[config.mk]
export PLATFORM = asap7
export DESIGN_NAME = axi_master
export DESIGN_NICKNAME = d
export VERILOG_FILES = /design/src/rtl/axi_master.sv
export SDC_FILE = /design/constraint.sdc
export NUM_CORES = 1
export LEC_CHECK = 0
export BUFFER_PORTS_ARGS = -buffer_cell BUFx2_ASAP7_75t_R
export CORE_MARGIN = 1.2
export CORE_UTILIZATION = 56
export CORNER = TC
export DETAILED_ROUTE_END_ITERATION = 16
export GPL_TIMING_DRIVEN = 0
export HOLD_SLACK_MARGIN = 15.0
export PLACE_DENSITY = 0.81
export SYNTH_ARGS = -nofsm -noshare
export SYNTH_HDL_FRONTEND = slang
export SYNTH_SLANG_ARGS = --single-unit
[constraint.sdc]
# times in ps, capacitances in fF
create_clock -name clk -period 345 [get_ports clk]
set_clock_uncertainty 10 [all_clocks]
set_input_delay 51.75 -clock clk [delete_from_list [all_inputs] [get_ports clk]]
set_output_delay 51.75 -clock clk [all_outputs]
set_load 10 [all_outputs]
[src/rtl/axi_master.sv]
// -----------------------------------------------------------------------------
// axi_master
//
// Parallel-to-stream serializer. A word of NBYTES beats is loaded from a local
// write port. It is then sent one BYTE_W-bit beat at a time on an
// AXI-Stream-style master port. Beat 0 (the low bits) goes first. The final
// beat carries `last`. Only one word is held at a time, and `we` is ignored
// while a transfer is in progress.
//
// Handshake: a beat transfers on a rising edge where valid && ready are both
// high. While valid=1 and ready=0, data and last hold steady. valid never
// depends combinationally on ready. ready may be high while idle; it has no
// effect then.
//
// Ports:
//   clk      in   clock, all state changes on its rising edge
//   reset_n  in   asynchronous active-low reset
//   data_in  in   [BYTE_W*NBYTES-1:0] word to serialize, byte k sent k-th
//   we       in   load strobe, honoured only while idle
//   data     out  [BYTE_W-1:0] current beat (low byte of the shift buffer)
//   valid    out  beat available
//   last     out  current beat is the final beat of the word
//   ready    in   sink accepts the beat
// -----------------------------------------------------------------------------
module axi_master #(
   parameter int BYTE_W = 8,
   parameter int NBYTES = 8
) (
   input  logic                     clk,
   input  logic                     reset_n,
   input  logic [BYTE_W*NBYTES-1:0] data_in,
   input  logic                     we,
   output logic [BYTE_W-1:0]        data,
   output logic                     valid,
   output logic                     last,
   input  logic                     ready
);

   localparam int WORD_W = BYTE_W * NBYTES;
   localparam int CNT_W  = $clog2(NBYTES + 1);

   localparam logic [CNT_W-1:0] CNT_FULL = CNT_W'(NBYTES);
   localparam logic [CNT_W-1:0] CNT_ONE  = CNT_W'(1);
   localparam logic [CNT_W-1:0] CNT_ZERO = '0;

   // buff_count is the number of beats remaining. Zero means idle.
   logic [WORD_W-1:0] data_buff, data_buff_nxt;
   logic [CNT_W-1:0]  buff_count, buff_count_nxt;

   // State register
   always_ff @(posedge clk or negedge reset_n) begin
      if (!reset_n) begin
         data_buff  <= '0;
         buff_count <= CNT_ZERO;
      end else begin
         data_buff  <= data_buff_nxt;
         buff_count <= buff_count_nxt;
      end
   end

   // Next-state logic
   always_comb begin
      data_buff_nxt  = data_buff;
      buff_count_nxt = buff_count;
      if (buff_count == CNT_ZERO) begin
         if (we) begin
            data_buff_nxt  = data_in;
            buff_count_nxt = CNT_FULL;
         end
      end else if (ready) begin
         // The zero-fill from the top leaves the buffer at 0 once the final
         // beat has gone out. As a result, data reads 0 whenever the block is
         // idle.
         data_buff_nxt  = data_buff >> BYTE_W;
         buff_count_nxt = buff_count - CNT_ONE;
      end
   end

   // Outputs come from registers only
   always_comb begin
      valid = (buff_count != CNT_ZERO);
      last  = (buff_count == CNT_ONE);
      data  = data_buff[BYTE_W-1:0];
   end

endmodule

# After elaboration in Yosys (flattened, before gate mapping)
# Index checks and enable logic that the tools add are counted.
[op_classes]
add_sub_neg = 1
eq_ne = 2
mux = 6
reduce_logical = 4
[op_table]
columns = ["op", "count"]
rows = [
  ["$mux 64", 3],
  ["$mux 4", 3],
  ["$eq 4x1->1 const B", 1],
  ["$logic_not 4->1", 1],
  ["$reduce_bool 4->1", 1],
  ["$sub 4x1->4 const B", 1],
  ["$ne 2x2->1 const B", 1],
  ["$reduce_and 2->1", 1],
  ["$reduce_bool 2->1", 1],
]
[word_totals]
regBits = 68
input_bits = 68
output_inout_bits = 10

# Longest topological paths before layout
# Gate-level depths: netlist (run 1).
[logic_depth]
ltp_word = 3
ltp_mapped = 8
ltp_nobuf = 4

# Worst setup path before layout (run 1)
# Ideal clock, no wire load.
[synth_timing]
kind = "register to output"
startpoint = "register buff_count[1]"
endpoint = "output port valid"
arrival_ps = 219.0
t_required_ps = 283.2
path_slack_ps = 64.3
stages_incl_launch_ff = 5
path_buffers = 2
path_cell_list = "DFFASRHQNx1 AND4x1 BUFx6f BUFx2 INVx1"
[synth_between]
elab_chain_cells = 1
[synth_rtl]
columns = ["element", "line", "text"]
rows = [
  ["start: declaration", "48", "logic [CNT_W-1:0] buff_count, buff_count_nxt;"],
  ["start signal: assignment", "57", "buff_count <= buff_count_nxt;"],
  ["$reduce_bool 4->1", "81", "valid = (buff_count != CNT_ZERO);"],
  ["end: declaration", "34", "output logic valid,"],
]
# No other way between the ends.

# Final worst setup path (run 1)
[layout_timing]
startpoint = "register buff_count[0]"
endpoint = "output port valid"
# Same word-level chain as after synthesis.

==> results of run 1 <==
-- cell usage in the layout (no fill, tap or decap) --
cell           n
AND4x1         2
AO32x1         8
BUFx6f         8
BUFx8          3
BUFx4f         2
NOR2x1         1
BUFx3          5
TIEHIx1       68
BUFx12f        1
OAI22x1        1
OA21x2         2
NAND3x1        1
DFFASRHQNx1   68
AO21x1         3
AOI21x1       57
OAI21x1        1
BUFx10         2
INVx1         19
BUFx2        170
AND3x1         2
BUFx16f        2
NAND2x1       58
AND2x2         1
OA211x2       56
-- worst reg2reg max path: stages, from the launching register on --
cell         delay (ps)
DFFASRHQNx1          67
BUFx6f               26
AND4x1               20
BUFx6f               26
NAND2x1              23
OA21x2               27
BUFx6f               21
BUFx6f               26
AO32x1               29
BUFx2                19
-- cells by family after synthesis --
kind of cell | Yosys count
buffers and inverters | 56
flip-flops | 68
AO/OA/AOI/OAI | 128
other | 1
AND/OR/NAND/NOR | 65
-- worst max path at each step --
stage,from,end,slack [ps],cells after the start
after global routing,buff_count[0],valid,5,5
after global placement,buff_count[1],valid,47,5
after floorplan,buff_count[1],valid,64,4
final,buff_count[0],valid,16,5
after CTS,buff_count[0],valid,18,5
after detailed placement,buff_count[1],valid,45,5
-- through the flow --
stage                     worst slack, ps  instances
after floorplan                     64.30        385
after global placement              46.76        529
after detailed placement            45.24        529
after CTS                           17.56        564
after global routing                4.716        609
final                               15.89        609
-- power groups by stage --
stage               sequential [mW]  combinational, mW  clock (mW)
floorplan                     0.466              0.462           0
global placement              0.478              0.531           0
global route                  0.477              0.590       0.164
CTS                           0.471              0.549       0.157
finish                        0.470              0.564       0.156
detailed placement            0.482              0.538           0
-- registers in the layout, indices dropped and copies added (netlist names) --
signal      count
buff_count      4
data_buff      64
-- routing by layer --
metal / vias up / global-route usage [%] / share of wire (%)
M1: 1478 / - / -
M2: 2183 / 20.75 / 32
M3: 309 / 19.44 / 52
M4: 49 / 3.091 / 12
M5: 0 / 3.398 / 4.1
M6: 0 / 0 / 0
M7: - / 0 / 0
-- layout make-up --
| type | instances | area, um2 | area share, % |
|---|---|---|---|
| tap | 68 | 1.983 | 2.905 |
| clock buffer | 14 | 1.589 | 2.328 |
| timing repair buffer | 143 | 10.95 | 16.04 |
| buffer | 36 | 3.528 | 5.169 |
| tie | 68 | 2.974 | 4.357 |
| inverter | 19 | 0.8311 | 1.217 |
| multi-input combinational | 193 | 20.63 | 30.22 |
| sequential | 68 | 25.78 | 37.76 |
-- timing repair --
action / 4_1_cts / 5_1_grt
setup buffers: 1 / 0
endpoints found under the hold margin: 12 / 51
setup endpoints to repair: 1 / 0
hold buffers: 21 / 43
gates resized for setup: 1 / 0
==> run_results.csv, run 1 <==
group,metric,value,unit
setup_path,worstSetupPathType,"reg2out",
routing,vias_per_cell,6.599,
hold_path,hp-class,"in2reg",
clock_network,cts_made_buffers,9,
grt,grt_pass1_wl,1724,um
final_layout,utilization,78.69,%
clock_network,clk_latency,64,ps
synthesis,synth.most_common_cell,"DFFASRHQNx1",
setup_path,crit_path_frequent_cell,"BUFx6f",
power,switching_share,39.26,%
power,power_leakage,48.46,nW
synthesis,ys_async_sr_fraction,100.0,%
synthesis,post-synth-top-area-fraction,50.66,%
flow_run,drv_cap,0,
setup_path,path_cells,"BUFx6f, AND4x1, BUFx6f, INVx1, BUFx3",
synthesis,syn-cell-area,50.88,um2
clock_network,root_buffer,"BUFx2",
setup_path,critical_path.top_delay_family,"buffers and inverters",
routing,wl,1138,um
setup_path,rr_worst_depth,9,
power,power,1.190,mW
placement,placed_area,61.34,um2
routing,m4_length,133,um
final_layout,area_delta_synth_final,34.16,%
sta,setup_violations,0,
final_layout,fin_area,68.26,um2
synthesis,synth-compound-area-share,29.17,%
power,p_int,722.8,uW
grt,first_global_vias,3633,
hold_path,hold_depth,4,
final_layout,nNetsFinal,606,
synthesis,syn_area_per_cell,0.1600,um2
hold_path,min-delay-start,"data_in[13]",
setup_path,crit_slowest_cell,"DFFASRHQNx1",
routing,wl_per_cell,1.869,um
sta,fin_crit,329.1,ps
placement,gp_congestion,0.5419,
final_layout,fillers,409,
synthesis,synth_comb_area_leader,"compound AO/OA/AOI/OAI gates",
floorplan,pin_count,78,
hold_path,hold_end,"data_buff[13]",
power,clockPowerShare,13.1,%
sta,worst_pin_slew,60.56,ps
status,outcome,"finished, final reports clean",
floorplan,num_rows,34,
sta,fmax,3038,MHz
power,switching_power,467.3,uW
routing,num_vias,4019,
clock_network,cts.sinks,68,
sta,slew_headroom,81.07,%
setup_path,worstPathMaxFanout,16,
setup_path,start_kind,"flip-flop",
floorplan,start_util,58.66,%
clock_network,clockBufferDepth,2,
floorplan,dieArea,142.4,um2
final_layout,drive_above_1_share,46.58,%
synthesis,synth-seq-area-share,50.66,%
setup_path,worstSetupEndpointType,"output port",
synthesis,synth_warnings,1,
setup_path,cp.required,283,ps
synthesis,synth-simple-area-share,11.38,%
sta,period_share,95.39,%
grt,grt_overflow,0,
synthesis,synthTopCellsByArea,"DFFASRHQNx1 51%, AOI21x1 13%, OA211x2 13%",
setup_path,r2r_slack,34,ps
sta,hold_slack,16.83,ps
synthesis,ys_ff_latch,68,
placement,io_buffers,76,
setup_path,crit_path_max_incr_delay,65,ps
grt,grt_usage,9.520,%
power,powerDensity,17430,nW/um2
clock_network,cts_tree,"built",
clock_network,cts_max_level,3,
power,peakVddDrop,0.005163,V
synthesis,synthAdderAreaFrac,0,%
synthesis,ys_types,21,
routing,postRouteAntennaNets,0,
floorplan,core,86.75,um2
synthesis,syn_inst,318,
placement,hpwl,784.1,um
synthesis,yosys-top-cells-count,"68 x DFFASRHQNx1, 58 x NAND2x1, 57 x AOI21x1",
routing,wl_m3,595,um
floorplan,fp.dieH,11.93,um
routing,route.detailed.drc,0,
setup_path,worstReg2RegStart,"buff_count[0]",
sta,hold_viol,0,
clock_network,clk_pin_slew_worst_paths,34,ps
synthesis,ys.flop_type,"DFFASRHQNx1",
power,pwr-share-seq,39.5,%
sta,tns,0,ps
sta,rsz0062_at_grt,"false",
routing,wl_m2,362,um
routing,firstDrtPassIters,4,
synthesis,yosysTopAreaCell,"DFFASRHQNx1",
setup_path,regToRegEndpoint,"data_buff[62]",
routing,drt_iter0_markers,128,
power,p_comb_share,47.3,%
setup_path,worst-path-buf-inv,4,
setup_path,worstPathArrival,267,ps
floorplan,fp.dieW,11.93,um
final_layout,antenna_cells,0,
synthesis,synthXorXnorAreaFrac,0,%
grt,grt_max_degree,69,
sta,drv_slew,0,
Power figures use the tool's default switching activity.
==> run 2, diff against run 1 <==
--- a/config.mk
+++ b/config.mk
@@ -9,6 +9,7 @@
 export CORE_MARGIN = 1.2
 export CORE_UTILIZATION = 56
 export CORNER = TC
+export CTS_BUF_LIST = BUFx16f_ASAP7_75t_R
 export DETAILED_ROUTE_END_ITERATION = 16
 export GPL_TIMING_DRIVEN = 0
 export HOLD_SLACK_MARGIN = 15.0
==> constraint.sdc (replaced) <==
# times in ps, capacitances in fF
create_clock -name clk -period 419 [get_ports clk]
set_clock_uncertainty 10 [all_clocks]
set_input_delay 62.85 -clock clk [delete_from_list [all_inputs] [get_ports clk]]
set_output_delay 62.85 -clock clk [all_outputs]
set_load 10 [all_outputs]
==> run 2 against run 1 <==
  * Final cell count shrank 10%
  * Highest routed layer unchanged
  * Flip-flop and latch count is the same
  * Non-clock buffer count shrank 63
  * Power shrank 10%
  * Worst hold slack gained 10 ps
  * Via count shrank 8.0%
==> run_results.csv, run 2 (synthesis gave the netlist of run 1 again) <==
group,metric,value,unit
sta,period_share,86.72,%
clock_network,root_buffer,"BUFx16f",
power,power_leakage,46.66,nW
power,peakVddDrop,0.004959,V
sta,rsz0062_at_grt,"false",
routing,wl_m2,337,um
routing,num_vias,3699,
clock_network,clk_pin_slew_worst_paths,10,ps
floorplan,dieArea,142.4,um2
routing,firstDrtPassIters,4,
setup_path,regToRegEndpoint,"data_buff[26]",
setup_path,start_kind,"flip-flop",
floorplan,start_util,58.66,%
setup_path,worstSetupPathType,"reg2out",
placement,placed_cells,529,
grt,grt_overflow,0,
clock_network,cts.sinks,68,
routing,postRouteAntennaNets,0,
sta,worst_pin_slew,62.77,ps
hold_path,hp-class,"in2async",
routing,m4_length,137,um
clock_network,cts_max_level,3,
clock_network,clk_latency,49,ps
final_layout,largest-register,"data_buff",
sta,slew_headroom,80.38,%
final_layout,largest_register_ffs,64,
sta,fmax,2752,MHz
placement,gp_congestion,0.5419,
sta,fin_crit,363.4,ps
floorplan,pin_count,78,
final_layout,final_common_cell,"BUFx2",
status,outcome,"finished, final reports clean",
final_layout,antenna_cells,0,
clock_network,clockBufferDepth,2,
final_layout,largestRegisters,"data_buff (64), buff_count (4)",
floorplan,num_rows,34,
final_layout,layout.cells.non_filler,546,
sta,tns,0,ps
final_layout,drive_above_1_share,39.54,%
routing,wl_m3,519,um
clock_network,cts_tree,"built",
routing,drt_iter0_markers,94,
routing,wl,1045,um
final_layout,final_cell_mix,"100 x BUFx2, 68 x DFFASRHQNx1, 68 x TIEHIx1",
setup_path,worstPathArrival,291,ps
routing,vias_per_cell,6.775,
setup_path,rr_worst_depth,7,
sta,drv_slew,0,
setup_path,crit_path_max_incr_delay,77,ps
final_layout,area_delta_synth_final,28.20,%
routing,top_layer,"M5",
power,powerDensity,16400,nW/um2
setup_path,crit_slowest_cell,"DFFASRHQNx1",
setup_path,crit_path_frequent_cell,"BUFx2",
setup_path,worst-path-buf-inv,4,
setup_path,worstReg2RegStart,"buff_count[1]",
routing,route.detailed.drc,0,
routing,wl_per_cell,1.914,um
grt,grt_pass1_wl,1670,um
clock_network,cts_made_buffers,9,
grt,first_global_vias,3517,
grt,grt_max_degree,69,
sta,hold_slack,26.88,ps
setup_path,r2r_slack,123,ps
setup_path,worstSetupEndpointType,"output port",
placement,hpwl,784.1,um
sta,hold_viol,0,
setup_path,path_cells,"AND4x1, BUFx6f, BUFx2, INVx1, BUFx2",
sta,setup_violations,0,
floorplan,fp.dieW,11.93,um
floorplan,core,86.75,um2
final_layout,nNetsFinal,543,
floorplan,fp.dieH,11.93,um
setup_path,critical_path.top_delay_family,"buffers and inverters",
placement,io_buffers,76,
flow_run,drv_cap,0,
setup_path,worstPathMaxFanout,10,
setup_path,cp.required,346,ps
grt,grt_usage,9.247,%
run 2: cell count changes in the layout (fill, tap and decap cells not counted):
cell / change
BUFx2: -70
BUFx3: -2
INVx2: +5
BUFx10: -2
BUFx16f: +9
BUFx8: -3
run 2: per-layer routing:
metal,vias up,global-route usage (%)
M1,1352,-
M2,2033,20.17
M3,269,18.58
M4,45,3.205
M5,0,3.487
M6,0,0
M7,-,0
run 2: worst max path at each step:
stage | start | endpoint | slack [ps] | depth (start not counted)
floorplan | buff_count[1] | valid | 127 | 4
global placement | buff_count[1] | valid | 110 | 5
detailed placement | buff_count[1] | valid | 108 | 5
CTS | buff_count[1] | valid | 57 | 5
global route | buff_count[1] | valid | 48 | 5
finish | buff_count[1] | valid | 56 | 5
run 2: area by class of cell:
| class | instances | area [um2] |
|---|---|---|
| tap | 68 | 1.983 |
| timing repair buffer | 79 | 6.255 |
| multi-input combinational | 193 | 20.63 |
| tie | 68 | 2.974 |
| buffer | 37 | 3.601 |
| fill | 440 | 21.52 |
| clock inverter | 5 | 0.2916 |
| inverter | 19 | 0.8311 |
| sequential | 68 | 25.78 |
| clock buffer | 9 | 2.887 |
run 2: power breakdown:
group	internal, mW	total, mW	switching [mW]
Sequential	0.323	0.393	0.0702
Clock	0.149	0.232	0.0821
Combinational	0.200	0.445	0.245
run 2: timing repair:
item,CTS,global route
hold buffers,0,1
resized for setup,0,0
setup buffers,0,0
hold endpoints to repair,0,11
run 2: metrics by stage:
stage | utilization [%] | setup slack (ps) | total power [mW] | area, um2
after global routing | 75.19 | 47.76 | 1.104 | 65.23
after detailed placement | 70.71 | 108.1 | 0.8396 | 61.34
final | 75.19 | 55.64 | 1.070 | 65.23
after floorplan | - | 127.2 | 0.7641 | 53.81
after CTS | 74.37 | 57.39 | 1.069 | 64.52
after global placement | 70.71 | 109.7 | 0.8308 | 61.34
==> run 3, diff against run 2 <==
--- a/config.mk
+++ b/config.mk
@@ -6,6 +6,7 @@
 export NUM_CORES = 1
 export LEC_CHECK = 0
 export BUFFER_PORTS_ARGS = -buffer_cell BUFx2_ASAP7_75t_R
+export CAP_MARGIN = 20
 export CORE_MARGIN = 1.2
 export CORE_UTILIZATION = 56
 export CORNER = TC
==> constraint.sdc (replaced) <==
# times in ps, capacitances in fF
create_clock -name clk -period 419 [get_ports clk]
set_clock_uncertainty 10 [all_clocks]
set_input_delay 83.8 -clock clk [delete_from_list [all_inputs] [get_ports clk]]
set_output_delay 83.8 -clock clk [all_outputs]
set_load 0.5 [all_outputs]
==> run 3 against run 2 <==
  * Register-to-register slack barely moved
  * First-iteration DRC count rose by 22%
  * Via count rose by 0.54%
  * Final cell count fell by 0.18%
  * Critical path depth did not move
  * Non-clock buffer count fell by 1
  * Sequential power barely moved
  * Utilization fell by 0.084 points
  * Worst hold slack improved by 5.5 ps
  * Maximum frequency fell by 1.0%
  * Sequential share of layout area barely moved
==> run_results.csv, run 3 (synthesis gave the netlist of run 1 again) <==
group,metric,value,unit
power,peakVddDrop,0.004882,V
setup_path,cp.required,325,ps
final_layout,final-seq-area,25.78,um2
setup_path,crit_slowest_cell,"DFFASRHQNx1",
grt,first_global_vias,3517,
clock_network,cts.sinks,68,
setup_path,worstReg2RegStart,"buff_count[1]",
sta,hold_viol,0,
power,power_leakage,46.59,nW
final_layout,fillers,440,
setup_path,worstSetupPathType,"reg2out",
setup_path,worstPathArrival,273,ps
final_layout,final_cell_mix,"99 x BUFx2, 68 x DFFASRHQNx1, 68 x TIEHIx1",
sta,fin_crit,367.2,ps
floorplan,start_util,58.66,%
final_layout,drive_above_1_share,39.41,%
final_layout,final_common_cell,"BUFx2",
grt,grt_max_degree,69,
routing,firstDrtPassIters,4,
grt,grt_pass1_wl,1670,um
placement,placed_area,61.34,um2
sta,rsz0062_at_grt,"false",
routing,top_layer,"M5",
clock_network,cts_made_buffers,9,
floorplan,num_rows,34,
clock_network,hold_buffers,0,
clock_network,cts_tree,"built",
placement,gp_congestion,0.5419,
sta,period_share,87.63,%
sta,fmax,2724,MHz
grt,grt_overflow,0,
final_layout,largestRegisters,"data_buff (64), buff_count (4)",
final_layout,nNetsFinal,542,
floorplan,fp.dieW,11.93,um
power,powerDensity,15710,nW/um2
clock_network,cts_max_level,3,
clock_network,root_buffer,"BUFx16f",
clock_network,post_cts_resized,0,
routing,wl,1047,um
clock_network,clockBufferDepth,2,
final_layout,antenna_cells,0,
sta,setup_violations,0,
clock_network,clk_pin_slew_worst_paths,10,ps
clock_network,postCtsSetupRepairBufs,0,
setup_path,endpoint,"valid",
setup_path,worstSetupEndpointType,"output port",
sta,drv_slew,0,
setup_path,rr_worst_depth,7,
final_layout,multiInputGateArea,20.63,um2
setup_path,critical_path.top_delay_family,"buffers and inverters",
setup_path,worstPathMaxFanout,10,
final_layout,utilization,75.11,%
placement,io_buffers,76,
final_layout,largest_register_ffs,64,
routing,drt_iter0_markers,115,
floorplan,pin_count,78,
final_layout,fin_area,65.16,um2
status,outcome,"finished, final reports clean",
routing,m4_length,140,um
sta,slew_headroom,80.38,%
setup_path,crit_path_max_incr_delay,77,ps
hold_path,hp-class,"in2async",
sta,worst_pin_slew,62.80,ps
setup_path,path_depth,5,
floorplan,dieArea,142.4,um2
routing,vias_per_cell,6.824,
setup_path,path_cells,"AND4x1, BUFx6f, BUFx2, INVx1, BUFx2",
setup_path,regToRegEndpoint,"data_buff[26]",
setup_path,start_kind,"flip-flop",
sta,hold_slack,32.33,ps
routing,wl_m3,520,um
routing,wl_per_cell,1.921,um
setup_path,r2r_slack,123,ps
setup_path,cp-startpoint,"buff_count[1]",
placement,hpwl,784.1,um
routing,wl_m2,334,um
final_layout,largest-register,"data_buff",
grt,grt_usage,9.247,%
floorplan,fp.dieH,11.93,um
routing,postRouteAntennaNets,0,
routing,route.detailed.drc,0,
setup_path,crit_path_frequent_cell,"BUFx2",
final_layout,area_delta_synth_final,28.05,%
routing,num_vias,3719,
sta,tns,0,ps
clock_network,clk_latency,49,ps
flow_run,drv_cap,0,
setup_path,worst-path-buf-inv,4,
floorplan,core,86.75,um2
run 3: changes by cell type in the layout (fill, tap and decap cells not counted):
cell   delta
BUFx2     -1
run 3: worst min path at each step:
stage | end | slack, ps | from | cells after the start
after CTS | data_buff[43] | 47 | data_buff[43] | 1
final | data_buff[5] | 32 | reset_n | 1
after global placement | data_buff[43] | 46 | data_buff[43] | 1
after detailed placement | data_buff[43] | 47 | data_buff[43] | 1
after floorplan | data_buff[10] | 45 | data_buff[10] | 1
after global routing | data_buff[5] | 32 | reset_n | 1
run 3: per-layer routing:
metal  track usage (%)  vias to the layer above
M4               3.205                       42
M7                   0                        -
M2               20.17                     2051
M3               18.58                      276
M6                   0                        0
M5               3.487                        0
M1                   -                     1350
run 3: final cells by class:
class | count | area share (%)
Tie cell | 68 | 4.565
Tap cell | 68 | 3.043
Buffer | 37 | 5.527
Multi-Input combinational cell | 193 | 31.66
Clock inverter | 5 | 0.4475
Clock buffer | 9 | 4.431
Inverter | 19 | 1.275
Timing Repair Buffer | 78 | 9.488
Sequential cell | 68 | 39.56
run 3: worst register-to-register path, stage by stage, from the launching register on:
cell and delay [ps]:
DFFASRHQNx1 77, AND4x1 41, BUFx6f 23, BUFx12f 20
BUFx3 33, NAND2x1 15, OA211x2 40, AOI21x1 13
run 3: stage by stage:
step | setup slack [ps] | instances | total power, mW
6_report | 51.85 | 545 | 1.024
5_1_grt | 44.47 | 545 | 1.059
4_1_cts | 53.97 | 543 | 1.024
3_5_place_dp | 104.7 | 529 | 0.7945
3_3_place_gp | 106.2 | 529 | 0.7857
2_1_floorplan | 139.4 | 385 | 0.7189
run 3: power breakdown:
part	leakage (nW)	internal [mW]	switching (mW)	total (mW)
combinational	29.4	0.199	0.201	0.400
sequential	12.3	0.323	0.0703	0.393
clock	4.86	0.149	0.0816	0.231
total	46.6	0.671	0.353	1.02
